<file path="src/rtl/instr_encoder.sv">
// Streaming RV32I/F instruction encoder: packs decoded fields into a 32-bit word and
// queues it in a small FIFO tagged with a byte address. Define INSTR_ENC_FP_EN to accept flw/fsw.
module instr_encoder #(
  parameter int DEPTH  = 2,
  parameter int ADDR_W = 32
) (
  input  logic              clk,
  input  logic              rst_n,
  input  logic              in_valid,
  output logic              in_ready,
  input  logic [6:0]        opcode,
  input  logic [4:0]        rd,
  input  logic [4:0]        rs1,
  input  logic [4:0]        rs2,
  input  logic [2:0]        funct3,
  input  logic [6:0]        funct7,
  input  logic [31:0]       imm,
  input  logic              addr_load,
  input  logic [ADDR_W-1:0] start_addr,
  output logic              out_valid,
  input  logic              out_ready,
  output logic [31:0]       instruction,
  output logic [ADDR_W-1:0] addr,
  output logic              err
);

  localparam int PTR_W = $clog2(DEPTH);
  localparam int CNT_W = PTR_W + 1;
  localparam logic [CNT_W-1:0] FULL_CNT = CNT_W'(DEPTH);

  typedef enum logic [2:0] {
    FMT_R, FMT_I, FMT_IALU, FMT_S, FMT_B, FMT_U, FMT_J, FMT_ILL
  } fmt_t;

  fmt_t             fmt;
  logic [31:0]      word;
  logic             bad;
  logic             accept;
  logic             push;
  logic             pop;
  logic             full;
  logic             empty;
  logic [PTR_W-1:0] wr_ptr;
  logic [PTR_W-1:0] rd_ptr;
  logic [CNT_W-1:0] count;
  logic [31:0]      mem [DEPTH];

  always_comb begin
    fmt = FMT_ILL;
    case (opcode)
      7'b0110011:             fmt = FMT_R;
      7'b0010011:             fmt = FMT_IALU;
      7'b0000011, 7'b1100111: fmt = FMT_I;
      7'b0110111, 7'b0010111: fmt = FMT_U;
      7'b1100011:             fmt = FMT_B;
      7'b0100011:             fmt = FMT_S;
      7'b1101111:             fmt = FMT_J;
`ifdef INSTR_ENC_FP_EN
      7'b0000111:             fmt = FMT_I;
      7'b0100111:             fmt = FMT_S;
`endif
      default:                fmt = FMT_ILL;
    endcase
  end

  // NOTE: every path through a combinational block assigns its outputs (default first), so no latches are inferred.
  always_comb begin
    word = '0;
    case (fmt)
      FMT_R:           word = {funct7, rs2, rs1, funct3, rd, opcode};
      FMT_I, FMT_IALU: word = {imm[11:0], rs1, funct3, rd, opcode};
      FMT_S:           word = {imm[11:5], rs2, rs1, funct3, imm[4:0], opcode};
      FMT_B:           word = {imm[12], imm[10:5], rs2, rs1, funct3, imm[4:1], imm[11], opcode};
      FMT_U:           word = {imm[31:12], rd, opcode};
      FMT_J:           word = {imm[20], imm[10:1], imm[11], imm[19:12], rd, opcode};
      default:         word = '0;
    endcase
    // Shift-immediates carry funct7 in the upper bits and a 5-bit shamt.
    if (fmt == FMT_IALU && (funct3 == 3'b001 || funct3 == 3'b101))
      word[31:20] = {funct7, imm[4:0]};
  end

  // Branch/jump offsets must be half-word aligned; anything else is dropped and flagged.
  assign bad    = (fmt == FMT_ILL) || ((fmt == FMT_B || fmt == FMT_J) && imm[0]);
  assign full   = (count == FULL_CNT);
  assign empty  = (count == '0);

  assign in_ready  = rst_n && !full;
  assign out_valid = !empty;
  assign accept    = in_valid && in_ready;
  assign push      = accept && !bad;
  assign pop       = out_valid && out_ready;

  assign instruction = empty ? '0 : mem[rd_ptr];

  // NOTE: the storage array is not reset; an empty FIFO masks the head so stale data never shows.
  always_ff @(posedge clk) begin
    if (push) mem[wr_ptr] <= word;
  end

  // NOTE: sequential state uses non-blocking assignments only.
  always_ff @(posedge clk) begin
    if (!rst_n) begin
      wr_ptr <= '0;
      rd_ptr <= '0;
      count  <= '0;
    end else begin
      if (push) wr_ptr <= wr_ptr + 1'b1;
      if (pop)  rd_ptr <= rd_ptr + 1'b1;
      case ({push, pop})
        2'b10:   count <= count + 1'b1;
        2'b01:   count <= count - 1'b1;
        default: count <= count;
      endcase
    end
  end

  always_ff @(posedge clk) begin
    if (!rst_n)         addr <= '0;
    else if (addr_load) addr <= start_addr;
    else if (pop)       addr <= addr + ADDR_W'(4);
  end

  // A rejected accept wins over a same-cycle clear.
  always_ff @(posedge clk) begin
    if (!rst_n)              err <= 1'b0;
    else if (accept && bad)  err <= 1'b1;
    else if (addr_load)      err <= 1'b0;
  end

endmodule

</file>
<file path="config.mk">
export PLATFORM = ihp-sg13g2
export DESIGN_NAME = instr_encoder
export DESIGN_NICKNAME = d
export VERILOG_FILES = /design/src/rtl/instr_encoder.sv
export SDC_FILE = /design/constraint.sdc
export NUM_CORES = 1
export LEC_CHECK = 0
export CELL_PAD_IN_SITES_DETAIL_PLACEMENT = 1
export CELL_PAD_IN_SITES_GLOBAL_PLACEMENT = 1
export CORE_ASPECT_RATIO = 1.1
export CORE_UTILIZATION = 54
export CTS_BUF_LIST = sg13g2_buf_8
export DETAILED_ROUTE_END_ITERATION = 8
export DONT_BUFFER_PORTS = 1
export PLACE_DENSITY = 0.87
export RECOVER_POWER = 25
export SETUP_SLACK_MARGIN = 0.2
export SLEW_MARGIN = 5
export SYNTH_ARGS = -nofsm -noshare
export SYNTH_HDL_FRONTEND = slang
export SYNTH_SLANG_ARGS = --single-unit
</file>
<file path="constraint.sdc">
create_clock -name clk -period 2.1 [get_ports clk]
set_clock_uncertainty 0.1 [all_clocks]
set_input_delay 0.105 -clock clk [delete_from_list [all_inputs] [get_ports clk]]
set_output_delay 0.105 -clock clk [all_outputs]
set_load 0.05 [all_outputs]
</file>
<file path="ihp-sg13g2_excerpts/config.mk">
# Some lines of ihp-sg13g2/config.mk
# A value set with ?= is a default, which the design's own settings replace.
export DONT_USE_CELLS += \
sg13g2_lgcp_1 \
sg13g2_sighold \
sg13g2_slgcp_1 \
sg13g2_dfrbp_2
export CORE_MARGIN ?= 17.5
export PLACE_DENSITY ?= 0.65
export MIN_ROUTING_LAYER    ?= Metal2
export MAX_ROUTING_LAYER    ?= Metal5
</file>
<file path="ihp-sg13g2_excerpts/tech.lef">
# Some lines of ihp-sg13g2/lef/sg13g2_tech.lef
LAYER Metal1
  TYPE ROUTING ;
  DIRECTION HORIZONTAL ;
  PITCH 0.42 ;
  WIDTH 0.16 ;
END Metal1
LAYER Metal2
  TYPE ROUTING ;
  DIRECTION VERTICAL ;
  PITCH 0.48 ;
  WIDTH 0.20 ;
END Metal2
LAYER Metal3
  TYPE ROUTING ;
  DIRECTION HORIZONTAL ;
  PITCH 0.42 ;
  WIDTH 0.20 ;
END Metal3
LAYER Metal4
  TYPE ROUTING ;
  DIRECTION VERTICAL ;
  PITCH 0.48 ;
  WIDTH 0.20 ;
END Metal4
LAYER Metal5
  TYPE ROUTING ;
  DIRECTION HORIZONTAL ;
  PITCH 0.42 ;
  WIDTH 0.20 ;
END Metal5
# Some lines of ihp-sg13g2/lef/sg13g2_stdcell.lef
SITE CoreSite
  CLASS CORE ;
  SIZE 0.48 BY 3.78 ;
END CoreSite
</file>
<file path="ihp-sg13g2_excerpts/setRC.tcl">
# Some lines of ihp-sg13g2/setRC.tcl
# Resistance in kohm and capacitance in pF, per um of wire. Final timing uses extracted values instead.
set_layer_rc -layer Metal2 -resistance 2.53519E-03 -capacitance 1.69121E-04
set_layer_rc -layer Metal3 -resistance 1.54329E-03 -capacitance 1.82832E-04
set_layer_rc -layer Metal4 -resistance 6.31424E-04 -capacitance 1.66454E-04
set_layer_rc -layer Metal5 -resistance 6.84051E-04 -capacitance 8.57431E-05
set_wire_rc -signal -resistance 2.07259E-03 -capacitance 1.73072E-04
set_wire_rc -clock -resistance 2.48603E-03 -capacitance 1.44812E-04
</file>
<file path="ihp-sg13g2_excerpts/cells.lib">
/* An excerpt, not the whole library; the values are those that the flow read. It holds, for a
   selection of cell families, the type with the most instances after synthesis of run 1. It also
   covers part of the worst setup path after synthesis of run 1. Some of that path's arcs have their
   delay table, with only the index points near the path's slews and loads. Where several tables fit
   an arc's edges, the slowest sets its delay; tables that set no delay on this path are left out.
   Everything else is left out. */
/* ihp-sg13g2/lib/sg13g2_stdcell_typ_1p20V_25C.lib */
library (sg13g2_stdcell_typ_1p20V_25C) {
  delay_model : table_lookup;
  capacitive_load_unit (1,pf);
  leakage_power_unit : "1pW";
  time_unit : "1ns";
  voltage_unit : "1V";
  nom_temperature : 25;
  nom_voltage : 1.2;
  operating_conditions (sg13g2_stdcell_typ_1p20V_25C) {
    process : 1;
    temperature : 25;
    voltage : 1.2;
  }
  lu_table_template (TIMING_DELAY_7x7ds1) {
    variable_1 : input_net_transition;
    variable_2 : total_output_net_capacitance;
  }
  cell (sg13g2_a21oi_1) {
    area : 9.072;
    cell_leakage_power : 114.477;
    pin (Y) {
      direction : "output";
      function : "!((A1*A2)+B1)";
    }
    pin (A1) {
      direction : "input";
      capacitance : 0.00301392;
    }
    pin (A2) {
      direction : "input";
      capacitance : 0.00304949;
    }
    pin (B1) {
      direction : "input";
      capacitance : 0.00287829;
    }
  }
  cell (sg13g2_buf_4) {
    area : 14.5152;
    pin (X) {
      direction : "output";
      function : "A";
      timing () {
        related_pin : "A";
        timing_sense : positive_unate;
        timing_type : combinational;
        cell_fall (TIMING_DELAY_7x7ds1) {
          index_1 ("0.0186, 0.0966");
          index_2 ("0.001, 0.0936");
          values ( \
            "0.0624446, 0.126646", \
            "0.0998451, 0.165055" \
          );
        }
      }
    }
    pin (A) {
      direction : "input";
      capacitance : 0.00370215;
    }
  }
  cell (sg13g2_dfrbpq_1) {
    area : 48.9888;
    cell_leakage_power : 510.516;
    pin (Q) {
      direction : "output";
      function : "IQ";
      timing () {
        related_pin : "CLK";
        timing_sense : non_unate;
        timing_type : rising_edge;
        cell_rise (TIMING_DELAY_7x7ds1) {
          index_1 ("0.0186, 0.0966, 0.174");
          index_2 ("0.0234, 0.039, 0.0648, 0.108");
          values ( \
            "0.221556, 0.264872, 0.336742, 0.456284", \
            "0.259702, 0.303134, 0.374646, 0.494267", \
            "0.28525, 0.328671, 0.400172, 0.519756" \
          );
        }
      }
    }
    pin (CLK) {
      direction : "input";
      capacitance : 0.00276968;
    }
    pin (D) {
      direction : "input";
      capacitance : 0.00141962;
    }
    pin (RESET_B) {
      direction : "input";
      capacitance : 0.00508666;
    }
    ff (IQ,IQN) {
      clear : "RESET_B'";
      clocked_on : "CLK";
      next_state : "D";
    }
  }
  cell (sg13g2_nand2_1) {
    area : 7.2576;
    cell_leakage_power : 81.2456;
    pin (Y) {
      direction : "output";
      function : "!(A*B)";
    }
    pin (A) {
      direction : "input";
      capacitance : 0.00288593;
    }
    pin (B) {
      direction : "input";
      capacitance : 0.00297812;
    }
  }
  cell (sg13g2_nand4_1) {
    area : 10.8864;
    pin (Y) {
      direction : "output";
      function : "!(A*B*C*D)";
      timing () {
        related_pin : "B";
        timing_sense : negative_unate;
        timing_type : combinational;
        cell_fall (TIMING_DELAY_7x7ds1) {
          index_1 ("0.174, 0.3294");
          index_2 ("0.001, 0.0234");
          values ( \
            "0.115536, 0.311595", \
            "0.142168, 0.366828" \
          );
        }
      }
    }
    pin (A) {
      direction : "input";
      capacitance : 0.00287103;
    }
    pin (B) {
      direction : "input";
      capacitance : 0.00301034;
    }
    pin (C) {
      direction : "input";
      capacitance : 0.00302907;
    }
    pin (D) {
      direction : "input";
      capacitance : 0.00299934;
    }
  }
  cell (sg13g2_nor4_1) {
    area : 10.8864;
    pin (Y) {
      direction : "output";
      function : "!(A+B+C+D)";
      timing () {
        related_pin : "B";
        timing_sense : negative_unate;
        timing_type : combinational;
        cell_rise (TIMING_DELAY_7x7ds1) {
          index_1 ("0.0186, 0.0966");
          index_2 ("0.001, 0.0234");
          values ( \
            "0.110973, 0.377816", \
            "0.136035, 0.404107" \
          );
        }
      }
    }
    pin (A) {
      direction : "input";
      capacitance : 0.00298675;
    }
    pin (B) {
      direction : "input";
      capacitance : 0.003003;
    }
    pin (C) {
      direction : "input";
      capacitance : 0.00297233;
    }
    pin (D) {
      direction : "input";
      capacitance : 0.00283259;
    }
  }
  cell (sg13g2_o21ai_1) {
    area : 9.072;
    cell_leakage_power : 126.64;
    pin (Y) {
      direction : "output";
      function : "!((A1+A2)*B1)";
    }
    pin (A1) {
      direction : "input";
      capacitance : 0.00337155;
    }
    pin (A2) {
      direction : "input";
      capacitance : 0.0033406;
    }
    pin (B1) {
      direction : "input";
      capacitance : 0.00320963;
    }
  }
  cell (sg13g2_xnor2_1) {
    area : 14.5152;
    pin (Y) {
      direction : "output";
      function : "!(A^B)";
      timing () {
        related_pin : "B";
        timing_sense : positive_unate;
        timing_type : combinational;
        when : "A";
        cell_rise (TIMING_DELAY_7x7ds1) {
          index_1 ("0.0966, 0.174");
          index_2 ("0.001, 0.0234");
          values ( \
            "0.100331, 0.168662", \
            "0.121679, 0.190904" \
          );
        }
      }
    }
    pin (A) {
      direction : "input";
      capacitance : 0.00562179;
    }
    pin (B) {
      direction : "input";
      capacitance : 0.00508831;
    }
  }
}
</file>
## Word level (Yosys, flattened, before mapping)

Memories as Yosys holds them, arrays and structs flattened. A register that Yosys moved wholly into a read port is not among the register bits.
Index checks and enable logic that the tools add are counted.

- RAM bits: 64
- Register bits: 37
- Logic and storage cells: 66
- Output and inout port bits: 67
- Bits in latches: 0
- Memories: 1
- Bits of input ports: 101
- Memory bits (read-only): 0

Memory list:

| name | depth | bits a word | rd ports | clocked after Yosys merged registers in | write ports | RTL line | RTL |
|---|---|---|---|---|---|---|---|
| mem | 2 | 32 | 1 | 1 | 1 | 46 | `logic [31:0] mem [DEPTH];` |

- $lt $le $gt $ge: 0
- Reductions and logical operators: 21
- Divide/modulo/power cells: 0
- Multiply operators: 0
- Shift operators: 0
- Multiplexer cells: 13
- Add/subtract/negate cells: 5
- Bitwise gates (word level): 0
- Equal/unequal tests: 21

Operators by type and width:

| kind | count |
|---|---|
| 32-bit one-hot mux with 6 select lines | 1 |
| 32-bit 2-to-1 mux | 3 |
| 32-bit by 3-bit adder with 32-bit output, second input constant | 1 |
| 7-bit by 6-bit == test with 1-bit output, second input constant | 3 |
| 7-bit == test, second input constant | 3 |
| 3-bit one-hot mux with 7 select lines | 1 |
| 3-bit == test, second input constant | 5 |
| 7-bit by 5-bit == test with 1-bit output, second input constant | 2 |
| 12-bit 2-to-1 mux | 1 |
| 7-bit by 2-bit == test with 1-bit output, second input constant | 1 |
| 1-bit logical AND | 7 |
| 3-bit by 1-bit == test with 1-bit output, second input constant | 2 |
| 3-bit by 2-bit == test with 1-bit output, second input constant | 2 |
| 1-bit 2-to-1 mux | 6 |
| 2-bit nonzero test | 3 |
| 2-bit OR reduction | 3 |
| 2-bit == test, second input constant | 2 |
| 2-bit one-hot mux with 2 select lines | 1 |
| 1-bit zero test | 3 |
| 3-bit zero test | 1 |
| 1-bit logical OR | 3 |
| 1-bit adder, second input constant | 2 |
| 2-bit by 1-bit adder with 2-bit output, second input constant | 1 |
| 2-bit by 1-bit == test with 1-bit output, second input constant | 1 |
| 2 further kinds | 2 |

## Depth between registers and ports, before layout

Gate-level depths: netlist of run 1.

- Depth in word-level cells: 11
- Gate-level depth with buffers: 9
- Gate-level depth less buffers: 6

## Worst setup path after synthesis of run 1

No wires, ideal clock.

- Path type: register to register
- From: reg addr[5]
- To: reg addr[20]
- Setup slack: 0.636 ns
- Library setup time: 0.128 ns
- Cell stages (with the launch flop): 7
- Period minus slack after synthesis: 1.464 ns
- Buffers on the path: 1
- Arrival: 1.235 ns
- Required time: 1.872 ns
- Cells stage by stage: dfrbpq_1 nand4_1 or3_1 buf_4 nor4_1 xnor2_1 a21oi_1

- Word-level cells in the longest chain between the ends: 3

Ends and longest elaborated chain:

| what | RTL line | RTL |
|---|---|---|
| start, declared | 23 | `output logic [ADDR_W-1:0] addr,` |
| start signal, assigned | 120 | `else if (addr_load) addr <= start_addr;` |
| start signal, assigned | 121 | `else if (pop) addr <= addr + ADDR_W'(4);` |
| 32-bit by 3-bit adder with 32-bit output | 121 |  |
| 32-bit 2-to-1 mux | 121 |  |
| 32-bit 2-to-1 mux | 120 |  |

Every way passes these cells. The select of a mux whose other input is x is not followed.
A chain may end at the register's enable or synchronous reset.

## Worst setup path in the final report of run 1

- From: reg addr[2]
- To: reg addr[8]

Same word-level chain as after synthesis.

## The excerpt's cells in the synthesized netlist of run 1

Instances and area:

| cell type | count | area (µm²) |
|---|---|---|
| dfrbpq_1 | 100 | 4898.9 |
| o21ai_1 | 69 | 626.0 |
| nand2_1 | 68 | 493.5 |
| a21oi_1 | 67 | 607.8 |
| nand4_1 | 20 | 217.7 |
| xnor2_1 | 18 | 261.3 |
| nor4_1 | 10 | 108.9 |
| buf_4 | 4 | 58.1 |
| other types (29) | 322 | 3481.2 |
| all cells | 678 | 10753.3 |

## Cell delays on the worst setup path before layout of run 1

No wires, ideal clock.

- Path type: register to register
- Clock arrival at the launching flip-flop: 0.0000 ns

Arcs:

| cell type | timing arc | edges | slew at the input (ns) | output load (pF) | arc delay (ns) | output arrival (ns) |
|---|---|---|---|---|---|---|
| dfrbpq_1 | CLK->Q | rise->rise | 0.0000 | 0.0620 | 0.3199 | 0.3199 |
| nand4_1 | B->Y | rise->fall | 0.2579 | 0.0161 | 0.2723 | 0.5922 |
| or3_1 | C->X | fall->fall | 0.2342 | 0.0036 | 0.1868 | 0.7790 |
| buf_4 | A->X | fall->fall | 0.0406 | 0.0299 | 0.0932 | 0.8721 |
| nor4_1 | B->Y | fall->rise | 0.0380 | 0.0051 | 0.1662 | 1.0383 |
| xnor2_1 | B->Y | rise->rise | 0.1715 | 0.0031 | 0.1275 | 1.1658 |
| a21oi_1 | A2->Y | rise->fall | 0.0836 | 0.0014 | 0.0697 | 1.2355 |

- Arrival: 1.2355 ns
- Required time: 1.8716 ns
- Setup slack: 0.6362 ns

==> impl_results.md, run 1 <==
* Cell area power density at 333 mW/mm^2
* DR WL/cell at 33.9 microns
* Detail Route Antenna Nets at 0
* Num CTS Buffers at 17
* DR iter-0 viols at 407
* CTS tree: built
* Max_cap viols at 0
* GRT Overall Usage at 0.126
* Design Area, Final at 0.0128 sq mm
* LEAKAGE at 0.370 uW
* Crit path launch type: register
* Initial antenna violation count at 0
* Ant diodes at 0
* Final TNS setup at 0 ps
* Worst setup EP type: register
* Clock Tree Root: buf_8
* Share of cells above drive strength 1 at 0.0401
* Required time of the worst setup path at 2120 ps
* Clk sinks at 100
* Via count at 5597
* Placed inst area at 0.0114 sq mm
* IO buf count at 0
* Clk pin slew, worst setup/hold paths at 40 ps
* Top-area cell type share of the netlist area at 0.456
* Area grow syn2layout at 19.0%
* Mapped Area at 0.0108 sq mm
* Ys Warns at 1
* Max-fanout violation count at 1
* Detailed-route DRC error count at 0
* IO Count at 168
* Initial Util at 0.559
* Dpl hpwl at 20800 microns
* Metal2 Wirelength at 15900 microns
* Cells after Synth at 678
* FF+latch count, synth at 100
* CP Class: register to register
* Maximum vdd drop at 3.48 mV
* Hold Crit Class: primary input to register
* Max_slew headroom at 0.786
* Via/cell ratio at 6.41
* RSZ-0062 raised after global routing: yes
* Arr. time, crit path at 1970 ps
* Die Footprint at 0.0310 sq mm
* Vias in the first global route at 5731
* Synth cell count leaders: dfrbpq_1, o21ai_1, nand2_1
* Latest clock arrival within the worst-skew pair at 230 ps
* Tightest Pin Transition at 536 ps
* NumNets Final at 964
* Failing checks: max-fanout violations
* Row cnt at 38
* Max-slew violations at 0
* Status: finished, violations left
* Count leader, synth: dfrbpq_1
* Post-layout util at 0.665
* Largest area contributor in the netlist: dfrbpq_1
* Largest cells by area after synthesis: dfrbpq_1, mux2_1, o21ai_1
* Vert. Die Dim at 183 microns
* Core box area at 0.0192 sq mm
* Dominant synthesized flop cell: dfrbpq_1
* Final worst path period need at 1960 ps
* Clk buf depth at 2
* Seq/Total Area, Yosys at 0.456
* H-tree levels at 4
* Routed Metal4 length at 1650 microns
* Crit-path max FO at 7
* Final WL at 29600 microns
* Well Taps at 0
* Hold Fails Final Rpt at 0
* First drt pass iteration count at 5
* # setup viols final at 0
* Gpl congestion at 0.540
* Fmax at 0.510 GHz
* Yosys cell types at 37
* Die width at 170 microns
* GR Overflow Total at 0
* Tcrit/Tclk final at 0.933
* Syn Area/Cell at 15.9 sq um
* First-pass GRT wire length at 43600 microns
* Metal3 wire length at 12100 microns
* Largest net degree at the start of global routing at 26
[routing by layer]
| metal | global-route usage | up-vias | share of wire |
|---|---|---|---|
| Metal5 | 0 | - | 0.00040 |
| Metal4 | 0.00785 | 4 | 0.056 |
| Metal3 | 0.180 | 215 | 0.41 |
| Metal2 | 0.334 | 2678 | 0.54 |
| Metal1 | - | 2700 | - |
[sequential cells by signal, indices dropped and copies added (netlist names), named ones only]
name and count:
count 2, err 1, mem 62, addr 32, wr_ptr 1, rd_ptr 1
[power by group]
group          total, uW  internal, uW  switching [uW]
Clock               1120           608             508
Combinational        360           152             208
Sequential          2790          2680             111
Total               4270          3440             828
[area by class of cell]
type	count	area, sq um
flip-flops and latches	100	4900
clock inverters	12	65.3
repair buffers	123	1400
inverters	40	218
clock buffers	17	401
multi-input cells	481	5090
tie cells	100	726
fillers	1280	6440
[cells by family after synthesis]
| group | Yosys count | synth area share |
|---|---|---|
| flops | 100 | 0.456 |
| mux | 49 | 0.0827 |
| buf+inv | 96 | 0.0712 |
| other cells | 1 | 0.000675 |
| compound gates | 159 | 0.139 |
| simple gates | 241 | 0.208 |
| xor+xnor | 32 | 0.0432 |
[final timing paths]
path	start	endpoint	slack, ps	depth (start not counted)
max	addr[2]	addr[8]	140	7
min	opcode[6]	mem[1][6]	10	3
max reg2reg	addr[2]	addr[8]	140	7
min reg2reg	mem[0][1]	mem[0][1]	180	1
[layout by cell type, fill, tap and decap left out, types with 17 or more instances in the layout]
cell,count
a21oi_1,67
a22oi_1,18
buf_1,65
buf_8,17
dfrbpq_1,100
dlygate4sd3_1,55
inv_1,52
mux2_1,49
nand2_1,68
nand2b_1,36
nand3_1,24
nand4_1,20
nor3_1,20
o21ai_1,69
tiehi,100
xnor2_1,18
[worst max-delay path: stages, from the launching register on]
cell and delay, ps:
dfrbpq_1 370, nand2_1 190, buf_1 180, nor3_2 260
xnor2_1 170, nand2_1 110, a21oi_1 90, dlygate4sd3_1 390
[stage by stage]
step	power [uW]	cells	setup slack, ps	hold WS (ps)
2_1_floorplan	3030	777	636	114
3_3_place_gp	3060	780	506	100
3_5_place_dp	3080	780	442	104
4_1_cts	4250	864	238	0.108
5_1_grt	4380	873	51.3	5.91
6_report	4270	873	140	11.4
[timing repair]
action / 4_1_cts / 5_1_grt
endpoints found under the setup margin: 0 / 10
hold buffers: 55 / 0
setup buffers: 0 / 5
hold endpoints to repair: 48 / 0
gates resized for setup: 0 / 5
Note: power is estimated with default switching activity, not from simulation.
==> inputs of run 2 (changes only) <==
--- a/config.mk
+++ b/config.mk
@@ -8,11 +8,11 @@
 export CELL_PAD_IN_SITES_DETAIL_PLACEMENT = 1
 export CELL_PAD_IN_SITES_GLOBAL_PLACEMENT = 1
 export CORE_ASPECT_RATIO = 1.1
-export CORE_UTILIZATION = 54
+export CORE_UTILIZATION = 50
 export CTS_BUF_LIST = sg13g2_buf_8
 export DETAILED_ROUTE_END_ITERATION = 8
 export DONT_BUFFER_PORTS = 1
-export PLACE_DENSITY = 0.87
+export PLACE_DENSITY = 0.81
 export RECOVER_POWER = 25
 export SETUP_SLACK_MARGIN = 0.2
 export SLEW_MARGIN = 5
==> constraint.sdc (replaced) <==
create_clock -name clk -period 1.9 [get_ports clk]
set_clock_uncertainty 0.1 [all_clocks]
set_input_delay 0.095 -clock clk [delete_from_list [all_inputs] [get_ports clk]]
set_output_delay 0.095 -clock clk [all_outputs]
set_load 0.05 [all_outputs]
==> run 2 against run 1 <==
Compared with the run above:
- critical path depth fell by 1
- fmax rose by 19%
- global-route usage fell by 1.4 points
- the run ends with negative hold slack, max-fanout violations unresolved
- utilization fell by 5.4 points
==> impl_results.md, run 2 (same netlist as run 1, synthesis figures left out) <==
* Status: finished, violations left (unchanged)
* Failing checks: negative hold slack, max-fanout violations (was max-fanout violations)
* Total power at 4700 uW (was 4270 uW)
* Max_cap viols at 0 (unchanged)
* Seq. cell area at 0.00490 sq mm (unchanged)
* Metal2 Wirelength at 15200 microns (was 15900 microns)
* RSZ-0062 raised after global routing: no (was yes)
* Vias in the first global route at 5699 (was 5731)
* Clk buf depth at 2 (unchanged)
* Routed Metal4 length at 1040 microns (was 1650 microns)
* GRT Overall Usage at 0.112 (was 0.126)
* Num CTS Buffers at 17 (unchanged)
* Crit path launch type: register (unchanged)
* First drt pass iteration count at 4 (was 5)
* LEAKAGE at 0.484 uW (was 0.370 uW)
* Clk sinks at 100 (unchanged)
* Die width at 175 microns (was 170 microns)
* Detailed-route DRC error count at 0 (unchanged)
* Initial Util at 0.511 (was 0.559)
* Latest clock arrival within the worst-skew pair at 230 ps (about the same)
* Metal3 wire length at 11500 microns (was 12100 microns)
* Via/cell ratio at 6.15 (was 6.41)
* Largest net degree at the start of global routing at 26 (unchanged)
* Dpl hpwl at 20700 microns (was 20800 microns)
* Gpl congestion at 0.552 (was 0.540)
* Detail Route Antenna Nets at 0 (unchanged)
* Fmax at 0.608 GHz (was 0.510 GHz)
* # Post-CTS Setup Buffers at 0 (unchanged)
* Place WS at 334 ps (was 442 ps)
* DR iter-0 viols at 358 (was 407)
* Final worst path period need at 1640 ps (was 1960 ps)
* Required time of the worst setup path at 1910 ps (was 2120 ps)
* GR Overflow Total at 0 (unchanged)
* Tcrit/Tclk final at 0.866 (was 0.933)
* CTS tree: built (unchanged)
* H-tree levels at 4 (unchanged)
* Via count at 5458 (was 5597)
* Post-layout util at 0.611 (was 0.665)
* Multi-input logic area at 0.00508 sq mm (was 0.00509 sq mm)
* First-pass GRT wire length at 42100 microns (was 43600 microns)
* Top Metal Used: Metal4 (was Metal5)
* Clk pin slew, worst setup/hold paths at 40 ps (about the same)
* Well Taps at 0 (unchanged)
* Commonest non-fill, non-tap cells in the layout: dfrbpq_1, tiehi, buf_1 (was dfrbpq_1, tiehi, o21ai_1)
* Arr. time, crit path at 1660 ps (was 1970 ps)
* Hold Crit Class: primary input to register (unchanged)
* Final hold slack at -3.80 ps (was 11.4 ps)
* Share of cells above drive strength 1 at 0.0405 (was 0.0401)
* Worst setup EP type: register (unchanged)
* Clock Tree Root: buf_8 (unchanged)
* Final worst setup slack at 255 ps (was 140 ps)
* # setup viols final at 0 (unchanged)
* Tightest Pin Transition at 533 ps (was 536 ps)
* NumNets Final at 979 (was 964)
* Area grow syn2layout at 19.5% (was 19.0%)
* Vert. Die Dim at 189 microns (was 183 microns)
* CP Class: register to register (unchanged)
* Max reg flops at 62 (unchanged)
* Die Footprint at 0.0330 sq mm (was 0.0310 sq mm)
* Crit-path max FO at 8 (was 7)
* DR WL/cell at 31.2 microns (was 33.9 microns)
* Filler Cells Inserted at 1420 (was 1280)
* Final TNS setup at 0 ps (unchanged)
* Core box area at 0.0210 sq mm (was 0.0192 sq mm)
* Max-slew violations at 0 (unchanged)
* Final WL at 27700 microns (was 29600 microns)
* IO buf count at 0 (unchanged)
* Initial antenna violation count at 0 (unchanged)
* Hold Fails Final Rpt at 1 (was 0)
* Row cnt at 40 (was 38)
* Ant diodes at 0 (unchanged)
* Max_slew headroom at 0.787 (was 0.786)
* Largest registers: mem (62), addr (32), count (2) (unchanged)
* Maximum vdd drop at 9.67 mV (was 3.48 mV)
* IO Count at 168 (unchanged)
* Max-fanout violation count at 1 (unchanged)
* Most flops, register: mem (unchanged)
* Cell area power density at 366 mW/mm^2 (was 333 mW/mm^2)
## run 2: cell types whose count changed in the layout (fill, tap and decap cells not counted), sizes merged
cell         previous run  this run
dlygate4sd3            55        50
buf                    85       105
## run 2: what timing repair did
action                                  4_1_cts  5_1_grt
endpoints found under the hold margin        46        1
resized for setup                             1        1
gates cloned                                  0        0
hold buffers                                 49        1
endpoints found under the setup margin        1        4
## run 2: through the flow
stage               hold slack [ps]  cell area [sq um]  instances
floorplan                       104              11500        777
global placement               92.0              11500        805
detailed placement             95.1              11500        805
CTS                           0.798              12800        883
global route                   3.93              12900        888
finish                        -3.80              12900        888
## run 2: area by class of cell
type,instances,share of cell area
Clock buffer,17,0.0312
Clock inverter,12,0.00508
Inverter,40,0.0169
Multi-Input combinational cell,481,0.395
Sequential cell,100,0.381
Tie cell,100,0.0565
Timing Repair Buffer,138,0.114
## run 2: final timing paths
check        startpoint         end  slack (ps)  cells after the start
min           opcode[3]   mem[1][6]          -4                      2
max            count[0]  mem[0][10]         260                      6
max reg2reg    count[0]  mem[0][10]         260                      6
min reg2reg   mem[0][1]   mem[0][1]         190                      1
## run 2: metal layers
metal / global-route usage / vias to the layer above
Metal2: 0.297 / 2570
Metal1: - / 2725
Metal3: 0.164 / 163
Metal5: 0 / -
Metal4: 0.00423 / 0
## run 2: report_power, final
part / internal, uW / switching, uW
combinational: 170 / 276
clock: 672 / 553
sequential: 2960 / 71.5
## run 2: worst max-delay path: stages (launching register included)
cell      delay (ps)
dfrbpq_1         260
nand2b_1         120
and4_1           140
a22oi_1          110
nor2_1           270
buf_1            290
mux2_1           220
